===== config.mk =====
export PLATFORM = ihp-sg13g2
export DESIGN_NAME = count_stamp
export DESIGN_NICKNAME = d
export VERILOG_FILES = /design/src/rtl/count_stamp.sv
export SDC_FILE = /design/constraint.sdc
export NUM_CORES = 1
export LEC_CHECK = 0
export BUFFER_PORTS_ARGS = -buffer_cell sg13g2_buf_2
export CAP_MARGIN = 20
export CORE_MARGIN = 22
export CORE_UTILIZATION = 65
export DETAILED_ROUTE_END_ITERATION = 8
export GPL_ROUTABILITY_DRIVEN = 0
export PLACE_DENSITY = 0.88
export SLEW_MARGIN = 20
export SYNTH_ARGS = -nofsm -noshare
export SYNTH_HDL_FRONTEND = slang
export SYNTH_SLANG_ARGS = --single-unit

===== constraint.sdc =====
create_clock -name clk -period 2.36 [get_ports clk]
set_input_delay 0.472 -clock clk [delete_from_list [all_inputs] [get_ports clk]]
set_output_delay 0.472 -clock clk [all_outputs]
set_load 0.01 [all_outputs]

===== src/rtl/count_stamp.sv =====
`default_nettype none
// ============================================================================
// Module   : count_stamp
// Purpose  : Timestamp capture FIFO. On each rising edge of the synchronous
//            event strobe the current 32-bit counter value is pushed into a
//            small first-word-fall-through FIFO and offered to the consumer on
//            a valid/ready interface. When the FIFO is full, new stamps are
//            dropped. Stored stamps are never overwritten.
// Ports    : clk        - single clock, rising edge
//            reset      - synchronous, active-high
//            q[31:0]    - counter value, sampled on capture
//            event_in   - event strobe, synchronous to clk
//            out_valid  - head entry available
//            out_ready  - consumer accepts head when high with out_valid
//            out_data   - head timestamp (don't-care when out_valid = 0)
//            level      - stored entries, 0..DEPTH
//            full       - level == DEPTH
//            overflow   - sticky: a capture was dropped since reset
//            drop_cnt   - saturating dropped-capture count (optional)
// Options  : COUNT_STAMP_DROP_CNT_EN - adds the drop_cnt port and counter
// Revision : 1.0 - initial release
// ============================================================================
module count_stamp #(
   parameter  int DEPTH = 8,
   localparam int AW    = $clog2(DEPTH)
) (
   input  logic          clk,
   input  logic          reset,
   input  logic [31:0]   q,
   input  logic          event_in,
   output logic          out_valid,
   input  logic          out_ready,
   output logic [31:0]   out_data,
   output logic [AW:0]   level,
   output logic          full,
   output logic          overflow
`ifdef COUNT_STAMP_DROP_CNT_EN
   ,
   output logic [15:0]   drop_cnt
`endif
);

   localparam logic [AW:0]   c_full_level = (AW+1)'(DEPTH);
   localparam logic [AW:0]   c_level_one  = (AW+1)'(1);
   localparam logic [AW-1:0] c_ptr_one    = AW'(1);

   // ------------------------------------------------------------------------
   // State
   // ------------------------------------------------------------------------
   logic [31:0]   r_mem [DEPTH];
   logic [AW-1:0] r_wr_ptr;
   logic [AW-1:0] r_rd_ptr;
   logic [AW:0]   r_level;
   logic          r_evt_d;
   logic          r_overflow;

   // ------------------------------------------------------------------------
   // Combinational control
   // ------------------------------------------------------------------------
   logic w_rise;
   logic w_full;
   logic w_empty;
   logic w_pop;
   logic w_push;
   logic w_drop;

   assign w_rise  = event_in & ~r_evt_d;
   assign w_full  = (r_level == c_full_level);
   assign w_empty = (r_level == '0);
   // A pop on an empty FIFO is meaningless, so it is masked here.
   assign w_pop   = out_ready & ~w_empty;
   // A simultaneous pop frees the slot the push needs, so a full FIFO
   // still accepts the capture in that cycle.
   assign w_push  = w_rise & (~w_full | w_pop);
   assign w_drop  = w_rise & w_full & ~w_pop;

   // ------------------------------------------------------------------------
   // Edge detector. Held at 1 in reset so a strobe that is already high when
   // reset releases is not taken as a new event.
   // ------------------------------------------------------------------------
   always_ff @(posedge clk) begin
      if (reset) begin
         r_evt_d <= 1'b1;
      end else begin
         r_evt_d <= event_in;
      end
   end

   // ------------------------------------------------------------------------
   // Storage. Contents are intentionally not reset; reset only empties the
   // FIFO through the pointers and level.
   // ------------------------------------------------------------------------
   always_ff @(posedge clk) begin
      if (!reset && w_push) begin
         r_mem[r_wr_ptr] <= q;
      end
   end

   // ------------------------------------------------------------------------
   // Pointers and occupancy. Pointers wrap naturally at DEPTH because DEPTH
   // is a power of two; level carries the extra bit to tell full from empty.
   // ------------------------------------------------------------------------
   always_ff @(posedge clk) begin
      if (reset) begin
         r_wr_ptr <= '0;
         r_rd_ptr <= '0;
         r_level  <= '0;
      end else begin
         if (w_push) begin
            r_wr_ptr <= r_wr_ptr + c_ptr_one;
         end
         if (w_pop) begin
            r_rd_ptr <= r_rd_ptr + c_ptr_one;
         end
         case ({w_push, w_pop})
            2'b10:   r_level <= r_level + c_level_one;
            2'b01:   r_level <= r_level - c_level_one;
            default: r_level <= r_level;
         endcase
      end
   end

   // ------------------------------------------------------------------------
   // Sticky overflow flag
   // ------------------------------------------------------------------------
   always_ff @(posedge clk) begin
      if (reset) begin
         r_overflow <= 1'b0;
      end else if (w_drop) begin
         r_overflow <= 1'b1;
      end
   end

`ifdef COUNT_STAMP_DROP_CNT_EN
   // ------------------------------------------------------------------------
   // Dropped-capture counter, saturating at all-ones so a long overflow
   // episode never reads back as a small count.
   // ------------------------------------------------------------------------
   logic [15:0] r_drop_cnt;

   always_ff @(posedge clk) begin
      if (reset) begin
         r_drop_cnt <= '0;
      end else if (w_drop && (r_drop_cnt != 16'hFFFF)) begin
         r_drop_cnt <= r_drop_cnt + 16'd1;
      end
   end

   assign drop_cnt = r_drop_cnt;
`endif

   // ------------------------------------------------------------------------
   // Outputs: all derived from registered state, no path from event_in or
   // out_ready.
   // ------------------------------------------------------------------------
   assign out_data  = r_mem[r_rd_ptr];
   assign out_valid = ~w_empty;
   assign level     = r_level;
   assign full      = w_full;
   assign overflow  = r_overflow;

endmodule
`default_nettype wire


==> impl_metrics.prom, run 1 <==
# TYPE chip_impl_metric gauge
chip_impl_info{name="status",value="completed"} 1
chip_impl_metric{name="grt_util_all_layers",unit="%"} 8.86
chip_impl_metric{name="p_per_area",unit="mW/mm²"} 434
chip_impl_metric{name="clock_path_buffers",unit=""} 3
chip_impl_metric{name="worst_pin_slew",unit="ns"} 0.720
chip_impl_metric{name="drv.max_cap_violation_count",unit=""} 0
chip_impl_metric{name="worst_ep_arrival_time",unit="ns"} 1.67
chip_impl_metric{name="drc",unit=""} 0
chip_impl_metric{name="critPathMaxStageDelay",unit="ns"} 0.34
chip_impl_metric{name="chipWidth",unit="µm"} 232
chip_impl_metric{name="count_of_pins_over_their_slew_limit",unit=""} 0
chip_impl_info{name="netlist.top_cell.by_area",value="sg13g2_dfrbpq_1"} 1
chip_impl_metric{name="first_global_vias",unit=""} 7724
chip_impl_metric{name="power_frac_clock",unit="%"} 35.0
chip_impl_metric{name="fp.dieArea",unit="mm²"} 0.0538
chip_impl_metric{name="cts_repair_resize_count",unit=""} 0
chip_impl_metric{name="port-buffer-count",unit=""} 74
chip_impl_metric{name="complex_gate_fraction_of_the_synthesized_area",unit="%"} 0.553
chip_impl_metric{name="clk_pin_slew",unit="ns"} 0.02
chip_impl_metric{name="detail_route.first_pass.iterations",unit=""} 4
chip_impl_metric{name="timing.final.crit_share",unit="%"} 90.6
chip_impl_metric{name="synthToLayoutAreaGrowth",unit="%"} 17.5
chip_impl_info{name="list_of_most_frequent_post_synthesis_cells",value="sg13g2_mux2_1, sg13g2_dfrbpq_1, sg13g2_mux4_1, sg13g2_buf_1, sg13g2_buf_8"} 1
chip_impl_metric{name="dr_total_vias",unit=""} 6881
chip_impl_metric{name="fanout_violations",unit=""} 0
chip_impl_metric{name="power_switching",unit="µW"} 1870
chip_impl_metric{name="core_box_area",unit="mm²"} 0.0348
chip_impl_metric{name="synth-seq-area-share",unit="%"} 57.9
chip_impl_info{name="critical_path.endpoint_type",value="output pin"} 1
chip_impl_metric{name="syn_area_per_cell",unit="µm²"} 29.3
chip_impl_metric{name="die_h",unit="µm"} 232
chip_impl_metric{name="rows",unit=""} 49
chip_impl_info{name="post-synth-top-count-cell",value="sg13g2_mux2_1"} 1
chip_impl_metric{name="power.combinational.fraction",unit="%"} 8.0
chip_impl_metric{name="cts_buffers",unit=""} 43
chip_impl_info{name="cts_tree",value="built"} 1
chip_impl_metric{name="yosys.area_share.xor_xnor",unit="%"} 0.316
chip_impl_metric{name="setup-tns-final",unit="ns"} 0
chip_impl_metric{name="worst_slew_margin_rel",unit="%"} 71.3
chip_impl_metric{name="via_per_inst",unit=""} 5.96
chip_impl_metric{name="internal_power",unit="µW"} 9830
chip_impl_metric{name="ctsHtreeMaxLevel",unit=""} 3
chip_impl_metric{name="sequentialPowerShare",unit="%"} 57.0
chip_impl_info{name="criticalPathCategory",value="flip-flop to output pin"} 1
chip_impl_metric{name="globalRouteOverflowTotal",unit=""} 0
chip_impl_metric{name="post-route-util",unit="%"} 77.5
chip_impl_info{name="cts_root_buffer",value="sg13g2_buf_8"} 1
chip_impl_info{name="timing.critical_path.mode_cell",value="sg13g2_buf_2"} 1
chip_impl_metric{name="wire_per_inst",unit="µm"} 31.2
chip_impl_metric{name="max_freq",unit="MHz"} 468
chip_impl_metric{name="well_tap_count",unit=""} 0
chip_impl_metric{name="hpwlAfterDp",unit="µm"} 25700
chip_impl_metric{name="num_io_pins",unit=""} 75
chip_impl_metric{name="postSynthRegisterBits",unit=""} 271
chip_impl_metric{name="number_of_antenna_violations_at_the_first_check_in_global_routing",unit=""} 0
chip_impl_metric{name="setup-violations-final",unit=""} 0
chip_impl_info{name="rsz_0062_raised_after_global_routing",value="false"} 1
chip_impl_metric{name="cts_sinks",unit=""} 271
chip_impl_info{name="synth_area_leaders",value="sg13g2_dfrbpq_1, sg13g2_mux2_1, sg13g2_mux4_1"} 1
chip_impl_info{name="critPathLaunchType",value="flip-flop"} 1
chip_impl_metric{name="drtIter0Drc",unit=""} 355
chip_impl_metric{name="synthesis.instances",unit=""} 782
chip_impl_metric{name="critical_path_required",unit="ns"} 1.89
chip_impl_metric{name="worst-path-max-fanout",unit=""} 8
chip_impl_metric{name="post-cts-setup-buffers",unit=""} 0
chip_impl_metric{name="grt_max_degree",unit=""} 9
chip_impl_metric{name="layout_min_cycle_time",unit="ns"} 2.14
chip_impl_metric{name="finalWirelength",unit="µm"} 36100
chip_impl_metric{name="share_of_cells_above_drive_strength_1",unit="%"} 13.9
chip_impl_info{name="critical_path.slowest_cell",value="sg13g2_dfrbpq_1"} 1
chip_impl_metric{name="clk_latency",unit="ns"} 0.31
chip_impl_metric{name="antenna_cells",unit=""} 0
chip_impl_metric{name="finClkSkew",unit="ns"} 0.00739
chip_impl_metric{name="final-hold-violation-count",unit=""} 0
chip_impl_metric{name="effective_utilization_at_floorplan",unit="%"} 66.0
chip_impl_metric{name="synth_top_area_share",unit="%"} 57.9
chip_impl_info{name="worst_min_delay_path_class",value="flip-flop to flip-flop"} 1
chip_impl_metric{name="synth.mux.area_fraction",unit="%"} 33.7
chip_impl_metric{name="finish.net_count",unit=""} 1186
chip_impl_metric{name="ant_nets",unit=""} 0
chip_impl_metric{name="post_synth_instance_area",unit="mm²"} 0.0229
chip_impl_metric{name="max-vdd-ir-drop",unit="µV"} 7120
chip_impl_metric{name="global_route_wire_length_before_repair",unit="µm"} 55900
chip_impl_info{name="critical_path.cell_chain",value="buf_1, buf_2, mux4_1, mux2_1, buf_2"} 1
chip_impl_metric{name="switch_share",unit="%"} 16.0
chip_impl_info{name="largest_family_of_logic_cells_by_synthesized_area",value="multiplexers"} 1
chip_impl_metric{name="postCtsHoldBufs",unit=""} 0
chip_impl_metric{name="synthesized_area_fraction_occupied_by_and_or_nand_nor_cells",unit="%"} 1.95
chip_impl_info{name="post_synth_top_flop",value="sg13g2_dfrbpq_1"} 1
chip_impl_metric{name="power_leakage",unit="µW"} 0.704
chip_impl_metric{name="synthDistinctLibCells",unit=""} 33
chip_impl_metric{name="synth.yosys.warnings",unit=""} 1
==> final cells by class <==
class | instances | area, µm²
inverters | 4 | 21.8
multi-input cells | 418 | 8370
tie cells | 271 | 1970
flip-flops and latches | 271 | 13300
clock buffers | 49 | 2030
clock inverters | 1 | 5.44
repair buffers | 141 | 1280
fillers | 1207 | 7810
==> placed cells by master (no fill, tap or decap), types with 3 or more instances in the layout <==
cell type	instances
sg13g2_buf_16	40
sg13g2_xor2_1	3
sg13g2_nand3_1	4
sg13g2_nand2_1	4
sg13g2_buf_4	5
sg13g2_dfrbpq_1	271
sg13g2_a221oi_1	3
sg13g2_nor2_1	11
sg13g2_nor2b_1	6
sg13g2_a21oi_1	4
sg13g2_buf_8	12
sg13g2_mux2_2	4
sg13g2_nand4_1	4
sg13g2_buf_2	96
sg13g2_buf_1	37
sg13g2_inv_1	5
sg13g2_tiehi	271
sg13g2_mux4_1	64
sg13g2_nand2b_1	5
sg13g2_and4_1	3
sg13g2_mux2_1	287
==> metrics by stage <==
step	power (µW)	hold slack, ns	worst slack, ns	instances	instance area, µm²
finish	11700	0.287	0.221	1155	27000
global route	12000	0.320	0.119	1155	27000
CTS	11700	0.291	0.184	1155	27000
detailed placement	7660	0.285	0.151	1105	24900
global placement	7630	0.281	0.250	1105	24900
floorplan	7360	0.287	0.921	1052	24900
==> state kept, by name (all words and copies together) (netlist names), named ones only <==
name	count
overflow	1
level	4
r_wr_ptr	3
r_evt_d	1
r_rd_ptr	3
r_mem	256
==> power groups by stage <==
stage                     Clock (µW)  Combinational (µW)  Sequential (µW)
after detailed placement           0                 933             6720
after global routing            4270                1020             6690
final                           4090                 931             6670
after CTS                       4110                 943             6670
after global placement             0                 918             6710
after floorplan                    0                 680             6680
==> final timing paths <==
| path | startpoint | to | slack, ns | cells after the start |
|---|---|---|---|---|
| worst max register to register | level[3] | r_mem[3][20] | 0.50 | 6 |
| worst min-delay path | overflow | overflow | 0.29 | 2 |
| worst max-delay path | flip-flop | out_data[30] | 0.22 | 5 |
| worst min register to register | overflow | overflow | 0.29 | 2 |
==> kinds of logic (layout without fill, tap and decap cells) <==
group	Yosys count	count (layout)
other cells	1	271
xor+xnor	5	5
flops	271	271
buf+inv	92	195
compound gates	11	11
mux	355	355
simple gates	47	47
==> routing by layer <==
metal,global-route usage (%),wire [µm]
Metal5,0,0
Metal4,0.0569,400
Metal3,14.1,15800
Metal2,22.2,19800
==> critical path: cells and delay by family, from the launching register on <==
family                 cells  cell delay [ns]
buffers and inverters      3             0.60
flip-flops                 1             0.34
multiplexers               2             0.42
Note: power is estimated with default switching activity, not from simulation.
==> inputs of run 2 (changes only) <==
- CORE_UTILIZATION: 65 -> 35
- PLACE_DENSITY: 0.88 -> not set
==> run 2 against run 1 <==
  * Sequential cell count stayed put
  * Combinational power is 2.9% higher
  * Worst setup slack gained 0.019 ns
  * Via count fell by 3.2%
  * Power up 0.26%
  * Sequential share of layout area down 0.083 points
  * Register-to-register slack hardly changed
  * Clock power barely moved
  * Largest power group unchanged
  * Highest routed layer unchanged
==> impl_metrics.prom, run 2 (synthesis results as in run 1) <==
# TYPE chip_impl_metric gauge
chip_impl_metric{name="grt_util_all_layers",unit="%"} 5.69
chip_impl_metric{name="final-hold-violation-count",unit=""} 0
chip_impl_metric{name="layout_min_cycle_time",unit="ns"} 2.12
chip_impl_info{name="critPathLaunchType",value="flip-flop"} 1
chip_impl_metric{name="worst_pin_slew",unit="ns"} 0.776
chip_impl_metric{name="well_tap_count",unit=""} 0
chip_impl_metric{name="die_h",unit="µm"} 300
chip_impl_metric{name="num_io_pins",unit=""} 75
chip_impl_metric{name="globalRoutemetal3Util",unit="%"} 9.74
chip_impl_metric{name="setup-tns-final",unit="ns"} 0
chip_impl_metric{name="dr_total_vias",unit=""} 6660
chip_impl_metric{name="largest_register_ff_count",unit=""} 256
chip_impl_metric{name="ff_latch_area",unit="mm²"} 0.0133
chip_impl_info{name="timing.critical_path.mode_cell",value="sg13g2_buf_2"} 1
chip_impl_info{name="criticalPathCategory",value="flip-flop to output pin"} 1
chip_impl_metric{name="critical_path_required",unit="ns"} 1.89
chip_impl_metric{name="max-vdd-ir-drop",unit="µV"} 4570
chip_impl_metric{name="power_leakage",unit="µW"} 2.54
chip_impl_metric{name="worst_r2r_path_depth",unit=""} 5
chip_impl_metric{name="wl_metal4",unit="µm"} 130
chip_impl_metric{name="chipWidth",unit="µm"} 300
chip_impl_metric{name="worst_slew_margin_rel",unit="%"} 69.1
chip_impl_info{name="largest-register",value="r_mem"} 1
chip_impl_info{name="cts_tree",value="built"} 1
chip_impl_metric{name="rows",unit=""} 67
chip_impl_metric{name="wl_metal2",unit="µm"} 20300
chip_impl_metric{name="area_occupied_by_multi_input_gates",unit="mm²"} 0.00837
chip_impl_metric{name="core_box_area",unit="mm²"} 0.0648
chip_impl_metric{name="first_global_vias",unit=""} 7726
chip_impl_info{name="timing.rr.start",value="level[1]"} 1
chip_impl_metric{name="detail_route.first_pass.iterations",unit=""} 4
chip_impl_info{name="cts_root_buffer",value="sg13g2_buf_8"} 1
chip_impl_metric{name="p_per_area",unit="mW/mm²"} 434
chip_impl_metric{name="finish.net_count",unit=""} 1193
chip_impl_metric{name="fanout_violations",unit=""} 0
chip_impl_metric{name="timing.hold.ws",unit="ns"} 0.290
chip_impl_metric{name="cts_buffers",unit=""} 43
chip_impl_metric{name="globalRouteOverflowTotal",unit=""} 0
chip_impl_info{name="final_common_cell",value="sg13g2_mux2_1"} 1
chip_impl_info{name="worst_min_delay_path_class",value="flip-flop to flip-flop"} 1
chip_impl_info{name="min_from",value="overflow"} 1
chip_impl_metric{name="crit_path_buffers_inverters",unit=""} 3
chip_impl_metric{name="share_of_cells_above_drive_strength_1",unit="%"} 13.7
chip_impl_metric{name="worst-path-max-fanout",unit=""} 8
chip_impl_metric{name="setup-violations-final",unit=""} 0
chip_impl_metric{name="grt_util_metal2",unit="%"} 13.3
chip_impl_metric{name="r2r_slack",unit="ns"} 0.49
chip_impl_metric{name="fp.dieArea",unit="mm²"} 0.0900
chip_impl_metric{name="timing.final.crit_share",unit="%"} 89.8
chip_impl_metric{name="critPathMaxStageDelay",unit="ns"} 0.38
chip_impl_metric{name="wire_per_inst",unit="µm"} 33.2
chip_impl_info{name="grt_max_usage_layer",value="Metal2"} 1
chip_impl_metric{name="drtIter0Drc",unit=""} 201
chip_impl_metric{name="port-buffer-count",unit=""} 74
chip_impl_metric{name="final_area",unit="mm²"} 0.0270
chip_impl_metric{name="clk_pin_slew",unit="ns"} 0.03
chip_impl_metric{name="global_route_wire_length_before_repair",unit="µm"} 58300
chip_impl_metric{name="post-cts-setup-buffers",unit=""} 0
chip_impl_metric{name="timing.hold.worst_path_depth",unit=""} 2
chip_impl_metric{name="post-layout-total-power",unit="µW"} 11700
chip_impl_info{name="critical_path.endpoint_type",value="output pin"} 1
chip_impl_info{name="critical_path.cell_chain",value="buf_8, buf_2, mux4_1, mux2_1, buf_2"} 1
chip_impl_metric{name="grt_max_degree",unit=""} 9
chip_impl_metric{name="final_layout_fill_cell_count",unit=""} 3715
chip_impl_metric{name="postCtsHoldBufs",unit=""} 0
chip_impl_metric{name="drv.max_cap_violation_count",unit=""} 0
chip_impl_metric{name="ant_nets",unit=""} 0
chip_impl_metric{name="cts_sinks",unit=""} 271
chip_impl_metric{name="drc",unit=""} 0
chip_impl_metric{name="finalWirelength",unit="µm"} 38500
chip_impl_metric{name="effective_utilization_at_floorplan",unit="%"} 35.4
chip_impl_metric{name="placement.cell_area",unit="mm²"} 0.0250
chip_impl_metric{name="synthToLayoutAreaGrowth",unit="%"} 17.7
chip_impl_metric{name="via_per_inst",unit=""} 5.73
chip_impl_metric{name="clk_latency",unit="ns"} 0.30
chip_impl_info{name="hold-path-endpoint",value="overflow"} 1
chip_impl_metric{name="count_of_pins_over_their_slew_limit",unit=""} 0
chip_impl_metric{name="hpwlAfterDp",unit="µm"} 28000
chip_impl_metric{name="antenna_cells",unit=""} 0
chip_impl_metric{name="finClkSkew",unit="ns"} 0.00656
chip_impl_info{name="status",value="completed"} 1
chip_impl_metric{name="metal3RoutedLength",unit="µm"} 18100
chip_impl_metric{name="clock_path_buffers",unit=""} 3
chip_impl_info{name="mostFrequentLayoutCells",value="sg13g2_mux2_1, sg13g2_dfrbpq_1, sg13g2_tiehi"} 1
chip_impl_metric{name="ctsHtreeMaxLevel",unit=""} 3
chip_impl_info{name="critical_path.slowest_cell",value="sg13g2_dfrbpq_1"} 1
chip_impl_metric{name="max_freq",unit="MHz"} 472
chip_impl_info{name="worst_r2r_endpoint",value="r_mem[3][5]"} 1
chip_impl_info{name="rsz_0062_raised_after_global_routing",value="false"} 1
chip_impl_metric{name="number_of_antenna_violations_at_the_first_check_in_global_routing",unit=""} 0
chip_impl_metric{name="globalRoutemetal4Util",unit="%"} 0
chip_impl_info{name="critical-path-top-delay-family",value="buffers and inverters"} 1
chip_impl_metric{name="cts_repair_resize_count",unit=""} 0
chip_impl_metric{name="worst_ep_arrival_time",unit="ns"} 1.65
-- run 2: changes by cell type in the layout (fill, tap and decap cells not counted), sizes merged --
cell | previous run | this run
buf | 190 | 197
-- run 2: report_power, final --
group | internal, µW | total (µW) | switching, µW
sequential | 6570 | 6670 | 98.9
combinational | 528 | 958 | 430
clock | 2730 | 4100 | 1370
-- run 2: layout make-up --
type | count | area share (%)
Sequential cell | 271 | 49.2
Multi-Input combinational cell | 418 | 31.0
Clock buffer | 49 | 7.51
Tie cell | 271 | 7.28
Timing Repair Buffer | 148 | 4.92
Inverter | 4 | 0.0806
Clock inverter | 1 | 0.0202
-- run 2: metal layers --
| layer | share of wire (%) | vias up |
|---|---|---|
| Metal1 | - | 3631 |
| Metal2 | 53 | 3013 |
| Metal3 | 47 | 16 |
| Metal4 | 0.34 | 0 |
| Metal5 | 0 | - |
-- run 2: worst max-delay path by stage --
stage	start	end	slack [ns]	depth (start not counted)
6_report	flip-flop	out_data[13]	0.24	5
3_5_place_dp	out_ready	r_mem[3][23]	0.13	6
2_1_floorplan	reset	r_mem[4][10]	0.92	6
3_3_place_gp	out_ready	r_mem[3][23]	0.18	6
4_1_cts	flip-flop	out_data[16]	0.18	5
5_1_grt	flip-flop	out_data[12]	0.08	5
-- run 2: per-stage QoR --
stage	cells	setup WS, ns	utilization (%)
CTS	1162	0.178	41.7
global placement	1112	0.181	38.5
finish	1162	0.240	41.7
floorplan	1052	0.921	-
detailed placement	1112	0.126	38.5
global route	1162	0.0750	41.7
-- run 2: worst register-to-register path, delay by kind of cell (launching register included) --
family | cells | stage delay [ns]
buffers and inverters | 1 | 0.33
DFF | 1 | 0.26
AOI/OAI and AO/OA | 1 | 0.17
muxes | 1 | 0.18
and+or+nand+nor | 2 | 0.82
